## src/rtl/exu_div.sv

```systemverilog
// Iterative radix-2 restoring divider for RV32M DIV/DIVU/REM/REMU.
// One quotient bit per clock; divide-by-zero and signed overflow finish in one cycle.
module exu_div #(
  parameter int unsigned DATA_WIDTH = 32,
  parameter int unsigned CNT_WIDTH  = $clog2(DATA_WIDTH)
) (
  input  logic                  i_clk,
  input  logic                  i_rst,
  input  logic                  i_start,
  input  logic                  i_flush,
  input  logic [DATA_WIDTH-1:0] i_src1,
  input  logic [DATA_WIDTH-1:0] i_src2,
  input  logic                  i_signed,
  input  logic                  i_sel_rem,
  output logic                  o_busy,
  output logic                  o_valid,
  output logic [DATA_WIDTH-1:0] o_div_dout
);

  localparam logic [DATA_WIDTH-1:0] MIN_NEG = {1'b1, {(DATA_WIDTH-1){1'b0}}};
  localparam logic [CNT_WIDTH-1:0]  CNT_TOP = CNT_WIDTH'(DATA_WIDTH-1);

  typedef enum logic [1:0] {S_IDLE, S_CALC, S_FIX, S_DONE} state_t;

  state_t                state_q, state_d;
  logic [DATA_WIDTH-1:0] dvd_q, dvd_d;     // dividend, becomes quotient
  logic [DATA_WIDTH-1:0] dvs_q, dvs_d;     // divisor magnitude
  logic [DATA_WIDTH-1:0] rem_q, rem_d;     // partial remainder
  logic [CNT_WIDTH-1:0]  cnt_q, cnt_d;
  logic                  negq_q, negq_d;   // negate quotient in FIX
  logic                  negr_q, negr_d;   // negate remainder in FIX
  logic                  sel_rem_q, sel_rem_d;
  logic [DATA_WIDTH-1:0] dout_q, dout_d;
  logic                  valid_q, valid_d;
  logic                  busy_q, busy_d;

  logic                  s1, s2;
  logic [DATA_WIDTH:0]   trial, diff;
  logic [DATA_WIDTH-1:0] q_fix, r_fix;

  // Operand signs, one restoring step, and final sign correction.
  always_comb begin
    s1    = i_signed & i_src1[DATA_WIDTH-1];
    s2    = i_signed & i_src2[DATA_WIDTH-1];
    trial = {rem_q, dvd_q[DATA_WIDTH-1]};
    diff  = trial - {1'b0, dvs_q};
    q_fix = negq_q ? (DATA_WIDTH'(0) - dvd_q) : dvd_q;
    r_fix = negr_q ? (DATA_WIDTH'(0) - rem_q) : rem_q;
  end

  // Next-state and datapath update.
  always_comb begin
    state_d   = state_q;
    dvd_d     = dvd_q;
    dvs_d     = dvs_q;
    rem_d     = rem_q;
    cnt_d     = cnt_q;
    negq_d    = negq_q;
    negr_d    = negr_q;
    sel_rem_d = sel_rem_q;
    dout_d    = dout_q;
    valid_d   = 1'b0;
    busy_d    = 1'b0;

    unique case (state_q)
      S_IDLE, S_DONE: begin
        state_d = S_IDLE;
        if (i_start && !i_flush) begin
          sel_rem_d = i_sel_rem;
          dvd_d     = s1 ? (DATA_WIDTH'(0) - i_src1) : i_src1;
          dvs_d     = s2 ? (DATA_WIDTH'(0) - i_src2) : i_src2;
          negq_d    = s1 ^ s2;
          negr_d    = s1;
          rem_d     = '0;
          cnt_d     = CNT_TOP;
          if (i_src2 == '0) begin
            dout_d  = i_sel_rem ? i_src1 : '1;
            state_d = S_DONE;
            valid_d = 1'b1;
          end else if (i_signed && (i_src1 == MIN_NEG) && (i_src2 == '1)) begin
            dout_d  = i_sel_rem ? '0 : MIN_NEG;
            state_d = S_DONE;
            valid_d = 1'b1;
          end else begin
            state_d = S_CALC;
            busy_d  = 1'b1;
          end
        end
      end
      S_CALC: begin
        if (i_flush) begin
          state_d = S_IDLE;
        end else begin
          rem_d  = diff[DATA_WIDTH] ? trial[DATA_WIDTH-1:0] : diff[DATA_WIDTH-1:0];
          dvd_d  = {dvd_q[DATA_WIDTH-2:0], ~diff[DATA_WIDTH]};
          busy_d = 1'b1;
          if (cnt_q == '0) begin
            state_d = S_FIX;
          end else begin
            cnt_d = cnt_q - CNT_WIDTH'(1);
          end
        end
      end
      S_FIX: begin
        if (i_flush) begin
          state_d = S_IDLE;
        end else begin
          dout_d  = sel_rem_q ? r_fix : q_fix;
          state_d = S_DONE;
          valid_d = 1'b1;
        end
      end
      default: state_d = S_IDLE;
    endcase
  end

  // State and datapath registers.
  always_ff @(posedge i_clk or posedge i_rst) begin
    if (i_rst) begin
      state_q   <= S_IDLE;
      dvd_q     <= '0;
      dvs_q     <= '0;
      rem_q     <= '0;
      cnt_q     <= '0;
      negq_q    <= 1'b0;
      negr_q    <= 1'b0;
      sel_rem_q <= 1'b0;
      dout_q    <= '0;
      valid_q   <= 1'b0;
      busy_q    <= 1'b0;
    end else begin
      state_q   <= state_d;
      dvd_q     <= dvd_d;
      dvs_q     <= dvs_d;
      rem_q     <= rem_d;
      cnt_q     <= cnt_d;
      negq_q    <= negq_d;
      negr_q    <= negr_d;
      sel_rem_q <= sel_rem_d;
      dout_q    <= dout_d;
      valid_q   <= valid_d;
      busy_q    <= busy_d;
    end
  end

  assign o_busy     = busy_q;
  assign o_valid    = valid_q;
  assign o_div_dout = dout_q;

endmodule

```

## config.mk

```make
export PLATFORM = asap7
export DESIGN_NAME = exu_div
export DESIGN_NICKNAME = d
export VERILOG_FILES = /design/src/rtl/exu_div.sv
export SDC_FILE = /design/constraint.sdc
export NUM_CORES = 1
export LEC_CHECK = 0
export BUFFER_PORTS_ARGS = -buffer_cell BUFx4_ASAP7_75t_R
export CORE_MARGIN = 1
export CORE_UTILIZATION = 40
export CORNER = TC
export CTS_CLUSTER_SIZE = 14
export DETAILED_ROUTE_END_ITERATION = 8
export RECOVER_POWER = 25
export SLEW_MARGIN = 10
export SYNTH_ARGS = -nofsm -noshare
export SYNTH_HDL_FRONTEND = slang
export SYNTH_SLANG_ARGS = --single-unit
```

## constraint.sdc

```tcl
# times in ps, capacitances in fF
create_clock -name i_clk -period 760 [get_ports i_clk]
set_clock_uncertainty 15 [all_clocks]
set_input_delay 114 -clock i_clk [delete_from_list [all_inputs] [get_ports i_clk]]
set_output_delay 114 -clock i_clk [all_outputs]
set_load 1 [all_outputs]
```

# After elaboration in Yosys (flattened, before gate mapping)

Index checks and enable logic that the tools add are counted.

Latch bits: 0
Word-level logic and storage cells: 85
Input port bits: 70
Memories: 0
Flip-flop bits (word level): 140
Memory bits (writable): 0
ROM bits: 0
Output and inout port bits: 34

Reductions and logical operators: 14
$lt $le $gt $ge: 0
Equality and inequality tests: 11
Bitwise operators: 4
Shifts and indexed selects: 0
Divide/modulo/power cells: 0
Add/sub/neg operators: 6
Multipliers: 0
Mux-type cells: 39

Operators with widths:

| kind                                                | count |
|---|---|
| two-way mux 32 bit                                  | 16 |
| one-hot mux 32 bit (2 select lines)                 | 3 |
| subtractor 1 x 32 -> 32 bit, first input constant   | 4 |
| equality test 32 bit, second input constant         | 2 |
| subtractor 33 x 32 -> 33 bit                        | 1 |
| logical NOT 32 bit                                  | 1 |
| two-way mux 5 bit                                   | 3 |
| two-way mux 2 bit                                   | 6 |
| one-hot mux 5 bit (2 select lines)                  | 1 |
| inequality test 2 bit, second input constant        | 4 |
| AND reduction 4 bit                                 | 2 |
| two-way mux 1 bit                                   | 7 |
| inequality test 3 bit, second input constant        | 2 |
| one-hot mux 2 bit (3 select lines)                  | 1 |
| logical NOT 5 bit                                   | 1 |
| subtractor 5 x 1 -> 5 bit, second input constant    | 1 |
| equality test 2 bit, second input constant          | 2 |
| one-hot mux 1 bit (2 select lines)                  | 2 |
| nonzero test 2 bit                                  | 2 |
| logical AND 1 bit                                   | 3 |
| AND reduction 3 bit                                 | 1 |
| AND 1 bit                                           | 2 |
| equality test 2 x 1 -> 1 bit, second input constant | 1 |
| logical NOT 2 bit                                   | 1 |
| other kinds (5)                                     | 5 |

# Longest topological paths before layout

Gate-level depths: netlist of run 1.

Depth after elaboration: 7
Mapped depth: 14
Mapped depth without buffers: 13

# Worst setup path before layout of run 1

No wires, ideal clock.

Path kind: in2reg
Start: input port i_src2[4]
End: register dout_q[29] (netlist: o_div_dout[29])
Data required time: 726.1 ps
Arrival time: 571.8 ps
Library setup time: 18.9 ps
Slack: 154.4 ps
Buffers on the path: 2
Stages: 12
Path through: OR5x1 -> OR3x1 -> OR3x1 -> OR4x1 -> OR5x1 -> BUFx2 -> OR4x1 -> OA21x2 -> AOI21x1 -> BUFx2 -> OA211x2 -> AO22x2

Word-level cells in the longest chain between the ends: 4
Elaborated cells between the ends (all ways): 8
Those cells by class: eq/ne: 2; mux: 3; reduce/logical: 3

Ends and longest elaborated chain:

| what                                                                                               | line   | text |
|---|---|---|
| start, declared                                                                                    | 12     | `input logic [DATA_WIDTH-1:0] i_src2,` |
| equality test 32 bit / logical NOT 32 bit (equally long branches)                                  | 80, 76 |  |
| logical AND 1 bit / two-way mux 32 bit (equally long branches)                                     | 80, 76 |  |
| inequality test 3 bit (no source line) / two-way mux 32 bit (equally long branches)                | --     |  |
| AND reduction 4 bit (no source line) / one-hot mux 32 bit (2 select lines) (equally long branches) | --     |  |
| end signal, assigned                                                                               | 140    | `dout_q <= dout_d;` |
| end, declared                                                                                      | 33     | `logic [DATA_WIDTH-1:0] dout_q, dout_d;` |

Parallel ways exist; a longest one is shown, timed or not. The select of a mux whose other input is x is not followed.
A chain may end at the register's enable or synchronous reset.

# Worst setup path after layout of run 1

Start: input port i_src2[3]
End: register dout_q[11] (netlist: o_div_dout[11])

Same word-level chain as after synthesis.

==> results_dict.tcl, run 1 <==
set metrics [dict create \
    synthAdderAreaFrac_pct 1.31 \
    gp_congestion 0.570 \
    syn_area_um2 186 \
    dr_wl_m4_um 410 \
    via_per_inst 8.00 \
    status "finished with violations" \
    grt_pass1_wl_mm 6.95 \
    path_clk_slew_ps 12 \
    rsz0062_at_grt "no" \
    design_area_um2 208 \
    hold_class "reg -> reg" \
    synthCells 1437 \
    critical_path.top_delay_family "simple AND/OR/NAND/NOR gates" \
    synthArstFlopShare_pct 100 \
    routedWlPerCell_um 2.54 \
    wl_m2_mm 1.89 \
    drcViolationCount 0 \
    synth_xor_area_share_pct 15.8 \
    slowest_delay_ps 64 \
    drv_slew 129 \
    die_height_um 23.6 \
    cpMaxStageDelayCell "OR4x1" \
    ant_nets 0 \
    m3WireLength_mm 2.16 \
    tightest_slew_ps 656 \
    violations "capacitance limit, slew limit" \
    peakVddDrop_v 0.00434 \
    core_um2 458 \
    postCtsHoldBufs 0 \
    grt_overflow 0 \
    num-nets-final 1690 \
    synth-compound-area-share_pct 28.4 \
    cts_made_buffers 17 \
    synth-simple-area-share_pct 19.5 \
    grt_pass1_vias 12608 \
    dr.pass1.iters 4 \
    clkSinkCount 140 \
    clk_latency_ps 81 \
    endpoint_kind "register" \
    ioPinCount 104 \
    setup_viol 0 \
    cp_data_arrival_time_ps 640 \
    crit_buf_inv 2 \
    ctsResizeCount 0 \
    portBuffers 103 \
    area_growth_pct 12.2 \
    cp_max_fo 36 \
    tritoncts "done" \
    fin_tns_setup_ps 0 \
    start_util_pct 40.5 \
    fp.dieArea_um2 555 \
    fmax_mhz 1660 \
    cts-root-buf "BUFx8" \
    grt_max_degree 72 \
    period_needed_ps 602 \
    syn-mean-instance-area_um2 0.129 \
    synth-main-ff-cell "DFFASRHQNx1" \
    hpwlAfterDp_mm 3.43 \
    crit_required_ps 798 \
    drive_gt1_share_pct 39.2 \
    power_density_mw_per_mm2 10000 \
    num_rows 79 \
    cts_setup_buffers 0 \
    drt_wl_total_mm 4.54 \
    drtIter0Drc 369 \
    cp_cell_sequence "BUFx4 -> OR5x1 -> OR3x1 -> OR3x1 -> OR4x1 -> OR5x1 -> OR4x1 -> OA21x2 -> AOI21x1 -> BUFx3 -> OA211x2 -> AO221x1" \
    hold_violations 0 \
    synth_comb_area_leader "compound AO/OA/AOI/OAI gates" \
    finalCritPeriodShare_pct 79.2 \
    max-cap-violations 1 \
    crit_path_start_kind "primary input" \
    synth_cell_types 40 \
    power.leakage_nw 172 \
    clockBufferDepth 2 \
    h-tree-depth 4 \
    synth-seq-area-share_pct 28.6 \
    place_area_um2 201 \
    ys_seq_elements 140 \
    worstSetupPathType "in -> reg" \
    vias 14319 \
    die-width_um 23.6 \
    slew_headroom_pct -105 \
    ys_warn_count 1 \
    track_usage_pct 9.78 \
    antenna_cells 0 \
]
layer usage:
layer	part of all wire (%)	track usage [%]
M2	42	24.9
M3	47	18.7
M4	9.0	2.28
M5	1.8	1.99
M6	0	0
M7	0	0
kinds of logic (layout without fill, tap and decap cells):
group / after synthesis / after routing
XOR/XNOR: 183 / 183
flip-flops: 140 / 140
buffers and inverters: 210 / 266
adder cells (fa/ha/maj): 18 / 18
other: 1 / 140
AND/OR/NAND/NOR: 402 / 402
AO/OA/AOI/OAI: 483 / 483
state kept, by name, summed over array words and instances, names as in the netlist:
signal	count
negq_q	1
rem_q	32
o_busy	1
sel_rem_q	1
state_q	2
cnt_q	5
negr_q	1
dvd_q	32
dvs_q	32
o_div_dout	32
o_valid	1
path summary, 6_finish.rpt:
| check | depth (start not counted) | end | from | slack [ps] |
|---|---|---|---|---|
| max | 12 | o_div_dout[11] | i_src2[3] | 158 |
| min | 1 | o_div_dout[25] | o_div_dout[25] | 41 |
| max reg2reg | 12 | rem_q[22] | rem_q[0] | 189 |
| min reg2reg | 1 | o_div_dout[25] | o_div_dout[25] | 41 |
| max in group asynchronous | 3 | dvs_q[2] | i_rst | 214 |
| min in group asynchronous | 2 | o_div_dout[27] | i_rst | 195 |
worst reg2reg max path: cells and delay by family, from the launching register on:
| family | cells | stage delay [ps] |
|---|---|---|
| AOI/OAI and AO/OA | 6 | 231 |
| DFF | 1 | 87 |
| buffers and inverters | 2 | 55 |
| and+or+nand+nor | 2 | 87 |
| adders and majority gates | 2 | 76 |
cells in the mapped netlist, types with 9 or more instances:
cell	number	area share [%]
XNOR2x2	145	13
AO21x1	144	6.8
DFFASRHQNx1	140	29
INVx1	119	2.8
OA21x2	112	6.2
NAND2x1	93	4.4
BUFx2	87	3.4
AND2x2	75	3.5
OA211x2	74	4.6
OR3x1	72	3.4
AND3x1	60	2.8
OAI21x1	41	2.6
XOR2x2	38	3.3
AOI21x1	34	2.1
NOR2x1	28	1.3
AO32x1	26	1.6
AND4x1	20	1.1
AO221x1	20	1.6
OR2x2	20	0.94
MAJx2	17	1.2
OR4x1	16	0.88
AND5x1	9	0.57
layout by cell type (no fill, tap or decap), types with 20 or more instances in the layout:
| cell type | netlist | final |
|---|---|---|
| BUFx4 | 0 | 103 |
| XNOR2x2 | 145 | 145 |
| AND4x1 | 20 | 20 |
| NOR2x1 | 28 | 28 |
| OA21x2 | 112 | 112 |
| INVx1 | 119 | 119 |
| AO32x1 | 26 | 26 |
| DFFASRHQNx1 | 140 | 140 |
| OAI21x1 | 41 | 41 |
| XOR2x2 | 38 | 38 |
| OR2x2 | 20 | 20 |
| AND3x1 | 60 | 60 |
| AO221x1 | 20 | 20 |
| AOI21x1 | 34 | 34 |
| AND2x2 | 75 | 75 |
| TIEHIx1 | 1 | 140 |
| OR3x1 | 72 | 72 |
| NAND2x1 | 93 | 93 |
| OA211x2 | 74 | 74 |
| AO21x1 | 144 | 144 |
through the flow:
stage | hold WS (ps) | util (%) | cells | setup WS, ps | total power (W)
2_1_floorplan | 39.8 | - | 1576 | 154 | 0.00162
4_1_cts | 42.2 | 45.5 | 1790 | 168 | 0.00209
3_3_place_gp | 42.2 | 43.9 | 1758 | 92.1 | 0.00179
6_report | 41.4 | 45.5 | 1790 | 158 | 0.00209
5_1_grt | 43.1 | 45.5 | 1790 | 153 | 0.00217
3_5_place_dp | 42.5 | 43.9 | 1758 | 87.0 | 0.00180
cell type report:
cell class	instances	area, um^2
inverters	120	5.26
repair buffers	114	11.5
clock inverters	8	0.642
tie cells	140	6.12
flip-flops and latches	140	53.1
fillers	2346	250
multi-input cells	1086	121
clock buffers	24	6.52
well taps	158	4.61
where the power goes:
| part | leakage, nW | internal, W | total [W] | switching, W |
|---|---|---|---|---|
| Combinational | 138 | 0.000697 | 0.00128 | 0.000588 |
| Sequential | 23.5 | 0.000354 | 0.000514 | 0.000159 |
| Clock | 10.8 | 0.000183 | 0.000287 | 0.000104 |
| Total | 172 | 0.00123 | 0.00209 | 0.000851 |
(Power assumes the default switching activity.)
==> inputs of run 2 (changes only) <==
==> constraint.sdc (replaced) <==
# times in ps, capacitances in fF
create_clock -name i_clk -period 570 [get_ports i_clk]
set_clock_uncertainty 15 [all_clocks]
set_input_delay 85.5 -clock i_clk [delete_from_list [all_inputs] [get_ports i_clk]]
set_output_delay 85.5 -clock i_clk [all_outputs]
set_load 1 [all_outputs]
==> results_dict.tcl, run 2 (synthesis results as in run 1) <==
set metrics [dict create \
    grt_overflow 0 \
    m3_usage_pct 18.8 \
    crit_start "dvs_q[0]" \
    hold_violations 0 \
    place_area_um2 206 \
    rsz0062_at_grt "no" \
    final_core_util_pct 46.5 \
    hold_class "in -> reg" \
    area_growth_pct 14.7 \
    track_usage_pct 9.74 \
    fmax_mhz 1870 \
    period_needed_ps 533 \
    via_per_inst 7.83 \
    worstHoldStart "i_signed" \
    gp_congestion 0.579 \
    drive_gt1_share_pct 40.9 \
    num-nets-final 1735 \
    timing.rr.start "dvs_q[0]" \
    worstSetupPathType "reg -> reg" \
    hpwlAfterDp_mm 3.56 \
    tightest_slew_ps 589 \
    fillerInstances 2431 \
    final_cell_mix "XNOR2x2 (145), AO21x1 (144), DFFASRHQNx1 (140), TIEHIx1 (140), INVx1 (119)" \
    finalCritPeriodShare_pct 93.6 \
    cts-root-buf "BUFx8" \
    ctsResizeCount 0 \
    vias 14371 \
    antenna_cells 0 \
    h-tree-depth 4 \
    dp_slack_ps -4.77 \
    dr_wl_m4_um 351 \
    ant_nets 0 \
    num_rows 79 \
    fp.dieArea_um2 555 \
    power.leakage_nw 180 \
    final_common_cell "XNOR2x2" \
    dp_cells 1803 \
    clockBufferDepth 2 \
    portBuffers 103 \
    slew_headroom_pct -83.9 \
    wl_m2_mm 1.96 \
    slowest_delay_ps 67 \
    grtUsagem4_pct 1.88 \
    postCtsHoldBufs 0 \
    cp_data_arrival_time_ps 590 \
    grt_pass1_wl_mm 6.90 \
    endpoint_kind "register" \
    setup_viol 0 \
    cts_made_buffers 17 \
    ioPinCount 104 \
    drcViolationCount 0 \
    grt_pass1_vias 12518 \
    crit_required_ps 626 \
    tritoncts "done" \
    r2r_cells 13 \
    r2r_setup_slack_ps 37 \
    m3WireLength_mm 2.15 \
    power.total_w 0.00280 \
    status "finished with violations" \
    die_height_um 23.6 \
    crit_path_frequent_cell "AO211x2" \
    core_um2 458 \
    cp_cell_sequence "INVx1 -> NAND2x1 -> FAx1 -> INVx1 -> MAJx2 -> AO211x2 -> NAND2x1 -> AO211x2 -> AO211x2 -> AND3x1 -> OA211x2 -> XNOR2x2 -> AO32x1" \
    power_density_mw_per_mm2 13100 \
    dr.pass1.iters 4 \
    gr-usage-m2_pct 25.1 \
    die-width_um 23.6 \
    grt_max_degree 66 \
    drv_slew 66 \
    crit_path_end "rem_q[19]" \
    cpMaxStageDelayCell "AND3x1" \
    busiest_layer "M2" \
    path_clk_slew_ps 14 \
    r2r-end "rem_q[19]" \
    violations "capacitance limit, slew limit" \
    start_util_pct 40.5 \
    clkSinkCount 140 \
    drtIter0Drc 371 \
    worst_slack_ps 36.5 \
    peakVddDrop_v 0.00422 \
    max-cap-violations 1 \
    clk_latency_ps 85 \
    cts_setup_buffers 0 \
    routedWlPerCell_um 2.48 \
    crit_path_start_kind "register" \
    cp_max_fo 13 \
    design_area_um2 213 \
    drt_wl_total_mm 4.55 \
    layout.cells.non_filler 1835 \
]
==> run 2: cell types whose count changed in the layout (fill, tap and decap cells not counted), moves of 2 or more <==
cell          previous run  this run
INVx4                    2         4
CKINVDCx5p33             0         3
BUFx10                   3         1
BUFx6f                   0         4
BUFx8                    4         1
INVx5                    1         3
BUFx3                   10        51
INVx3                    5         3
==> run 2: worst min path at each step <==
| stage | endpoint | slack [ps] | depth (start not counted) |
|---|---|---|---|
| 5_1_grt | dvs_q[31] | 30 | 3 |
| 4_1_cts | state_q[1] | 25 | 2 |
| 3_5_place_dp | o_div_dout[28] | 42 | 1 |
| 6_report | dvs_q[31] | 30 | 3 |
| 3_3_place_gp | o_div_dout[28] | 42 | 1 |
| 2_1_floorplan | o_div_dout[1] | 40 | 1 |
==> run 2: per-layer routing <==
| layer | part of all wire (%) | vias up |
|---|---|---|
| M7 | 0 | - |
| M6 | 0 | 0 |
| M5 | 1.9 | 0 |
| M4 | 7.7 | 86 |
| M3 | 47 | 760 |
| M2 | 43 | 8143 |
| M1 | - | 5382 |
==> run 2: report_power, final <==
| part | internal [W] | switching, W | leakage (nW) |
|---|---|---|---|
| clock network | 0.000219 | 0.000152 | 10.3 |
| logic | 0.000952 | 0.000811 | 146 |
| registers | 0.000472 | 0.000195 | 23.5 |
==> run 2: final cells by class <==
type                            count  area (um^2)  area share [%]
Clock buffer                       18         5.51            2.59
Tie cell                          140         6.12            2.87
Multi-Input combinational cell   1086          121            56.7
Tap cell                          158         4.61            2.16
Inverter                          120         5.26            2.47
Clock inverter                     14         1.95           0.917
Sequential cell                   140         53.1            24.9
Timing Repair Buffer              159         15.6            7.34
==> run 2: through the flow <==
| step | setup TNS (ps) | hold WS (ps) |
|---|---|---|
| global route | 0 | 29.9 |
| finish | 0 | 30.1 |
| global placement | -15.7 | 42.0 |
| floorplan | 0 | 39.8 |
| detailed placement | -33.0 | 41.9 |
| CTS | 0 | 24.6 |
==> run 2: worst max-delay path: cells and delay by family, from the launching register on <==
family	cells	cell delay (ps)
compound gates	5	181
xor+xnor	1	35
fa+ha+maj	2	64
buf+inv	2	46
flops	1	65
simple gates	3	109
==> inputs of run 3 (changes only) <==
--- a/config.mk
+++ b/config.mk
@@ -5,7 +5,7 @@
 export SDC_FILE = /design/constraint.sdc
 export NUM_CORES = 1
 export LEC_CHECK = 0
-export BUFFER_PORTS_ARGS = -buffer_cell BUFx4_ASAP7_75t_R
+export BUFFER_PORTS_ARGS = -buffer_cell BUFx2_ASAP7_75t_R
 export CORE_MARGIN = 1
 export CORE_UTILIZATION = 40
 export CORNER = TC
==> results_dict.tcl, run 3 (synthesis results as in run 1) <==
set metrics [dict create \
    status "finished with violations" \
    violations "capacitance limit, slew limit" \
    grt_overflow 0 \
    cpMaxStageDelayCell "AND3x1" \
    num-nets-final 1733 \
    postCtsHoldBufs 0 \
    drv_slew 82 \
    endpoint_kind "register" \
    power.total_w 0.00280 \
    grt_max_degree 82 \
    dr_wl_m4_um 448 \
    rsz0062_at_grt "no" \
    fin_tns_setup_ps 0 \
    grt_pass1_vias 12529 \
    cp.depth 13 \
    ioPinCount 104 \
    grt_pass1_wl_mm 6.97 \
    start_util_pct 40.5 \
    cts_setup_buffers 0 \
    crit_path_start_kind "register" \
    cts_made_buffers 17 \
    crit_path_frequent_cell "AO211x2" \
    path_clk_slew_ps 13 \
    via_per_inst 7.89 \
    final_core_util_pct 45.8 \
    hpwlAfterDp_mm 3.52 \
    crit_required_ps 625 \
    r2r_cells 13 \
    h-tree-depth 4 \
    clk_latency_ps 82 \
    setup_viol 0 \
    vias 14461 \
    drt_wl_total_mm 4.60 \
    dr.pass1.iters 4 \
    p_int_w 0.00166 \
    critical_path.top_delay_family "compound AO/OA/AOI/OAI gates" \
    p_switching_w 0.00115 \
    core_um2 458 \
    whs_path_depth 3 \
    final_common_cell "XNOR2x2" \
    clkSinkCount 140 \
    die_height_um 23.6 \
    drtIter0Drc 449 \
    tightest_slew_ps 737 \
    track_usage_pct 9.82 \
    p_comb_share_pct 62.1 \
    fp.dieArea_um2 555 \
    die-width_um 23.6 \
    multi_input_area_um2 121 \
    power_frac_clock_pct 14.0 \
    num_rows 79 \
    dp_cells 1801 \
    slowest_delay_ps 68 \
    cp_max_fo 13 \
    clockBufferDepth 2 \
    layout.cells.non_filler 1833 \
    m3WireLength_mm 2.18 \
    gp_congestion 0.563 \
    power.leakage_nw 174 \
    cts-root-buf "BUFx8" \
    fillerInstances 2507 \
    sequentialPowerShare_pct 23.9 \
    period_needed_ps 529 \
    wl_m2_mm 1.91 \
    area_growth_pct 12.9 \
    ctsResizeCount 0 \
    tritoncts "done" \
    routedWlPerCell_um 2.51 \
    hold_violations 0 \
    slew_headroom_pct -130 \
    portBuffers 103 \
    switching_share_pct 40.9 \
    power_density_mw_per_mm2 13400 \
    final_cell_mix "XNOR2x2 (145), AO21x1 (144), DFFASRHQNx1 (140), TIEHIx1 (140), INVx1 (119)" \
    worstSetupPathType "reg -> reg" \
    hold_class "in -> reg" \
    finalCritPeriodShare_pct 92.9 \
    max-cap-violations 1 \
    drive_gt1_share_pct 40.8 \
    area.sequential_um2 53.1 \
    antenna_cells 0 \
    crit_buf_inv 2 \
    drcViolationCount 0 \
    peakVddDrop_v 0.00549 \
    cp_data_arrival_time_ps 584 \
    ant_nets 0 \
    fmax_mhz 1890 \
    cp_cell_sequence "INVx1 -> NAND2x1 -> FAx1 -> INVx1 -> MAJx2 -> AO211x2 -> NAND2x1 -> AO211x2 -> AO211x2 -> AND3x1 -> OA211x2 -> XNOR2x2 -> AO32x1" \
]
## run 3: changes by cell type in the layout (fill, tap and decap cells not counted), sizes merged
| cell | before | now |
|---|---|---|
| INV | 131 | 127 |
| CKINVDC | 3 | 0 |
| BUF | 177 | 182 |
## run 3: path summary, 6_finish.rpt
path / startpoint / end / slack [ps]
min in group asynchronous: i_rst / o_div_dout[28] / 183
worst min-delay path: i_sel_rem / sel_rem_q / 34
max in group asynchronous: i_rst / dvd_q[20] / 83
worst min register to register: o_div_dout[25] / o_div_dout[25] / 42
worst max-delay path: dvs_q[0] / rem_q[19] / 41
worst max register to register: dvs_q[0] / rem_q[19] / 41
## run 3: routing by layer
| metal | share of wire, % | track usage [%] | vias up |
|---|---|---|---|
| M7 | 0 | 0 | - |
| M6 | 0 | 0 | 0 |
| M5 | 1.4 | 1.37 | 0 |
| M4 | 9.7 | 2.41 | 75 |
| M3 | 47 | 19.1 | 839 |
| M2 | 41 | 25.1 | 8169 |
| M1 | - | - | 5378 |
## run 3: cell type report
type,count,share of cell area (%)
Timing Repair Buffer,157,5.97
Sequential cell,140,25.3
Clock inverter,7,0.264
Tap cell,158,2.20
Inverter,120,2.51
Clock buffer,25,3.23
Multi-Input combinational cell,1086,57.6
Tie cell,140,2.92
## run 3: per-stage QoR
| stage | worst slack, ps | area (um^2) | hold WS [ps] |
|---|---|---|---|
| after detailed placement | 2.25 | 202 | 43.3 |
| final | 40.6 | 210 | 33.7 |
| after global routing | 23.0 | 210 | 31.2 |
| after global placement | 3.86 | 202 | 42.1 |
| after floorplan | 1.21 | 192 | 39.8 |
| after CTS | 42.2 | 210 | 28.7 |
## run 3: power by group through the flow
stage | logic [W] | registers [W] | clock network (W)
after floorplan | 0.00155 | 0.000609 | 0
after global placement | 0.00172 | 0.000674 | 0
after detailed placement | 0.00173 | 0.000673 | 0
after CTS | 0.00173 | 0.000669 | 0.000395
after global routing | 0.00182 | 0.000684 | 0.000406
final | 0.00174 | 0.000671 | 0.000392
## run 3: worst min-delay path, stage by stage
cell	delay (ps)
BUFx2	18
OR2x2	23
OA21x2	15
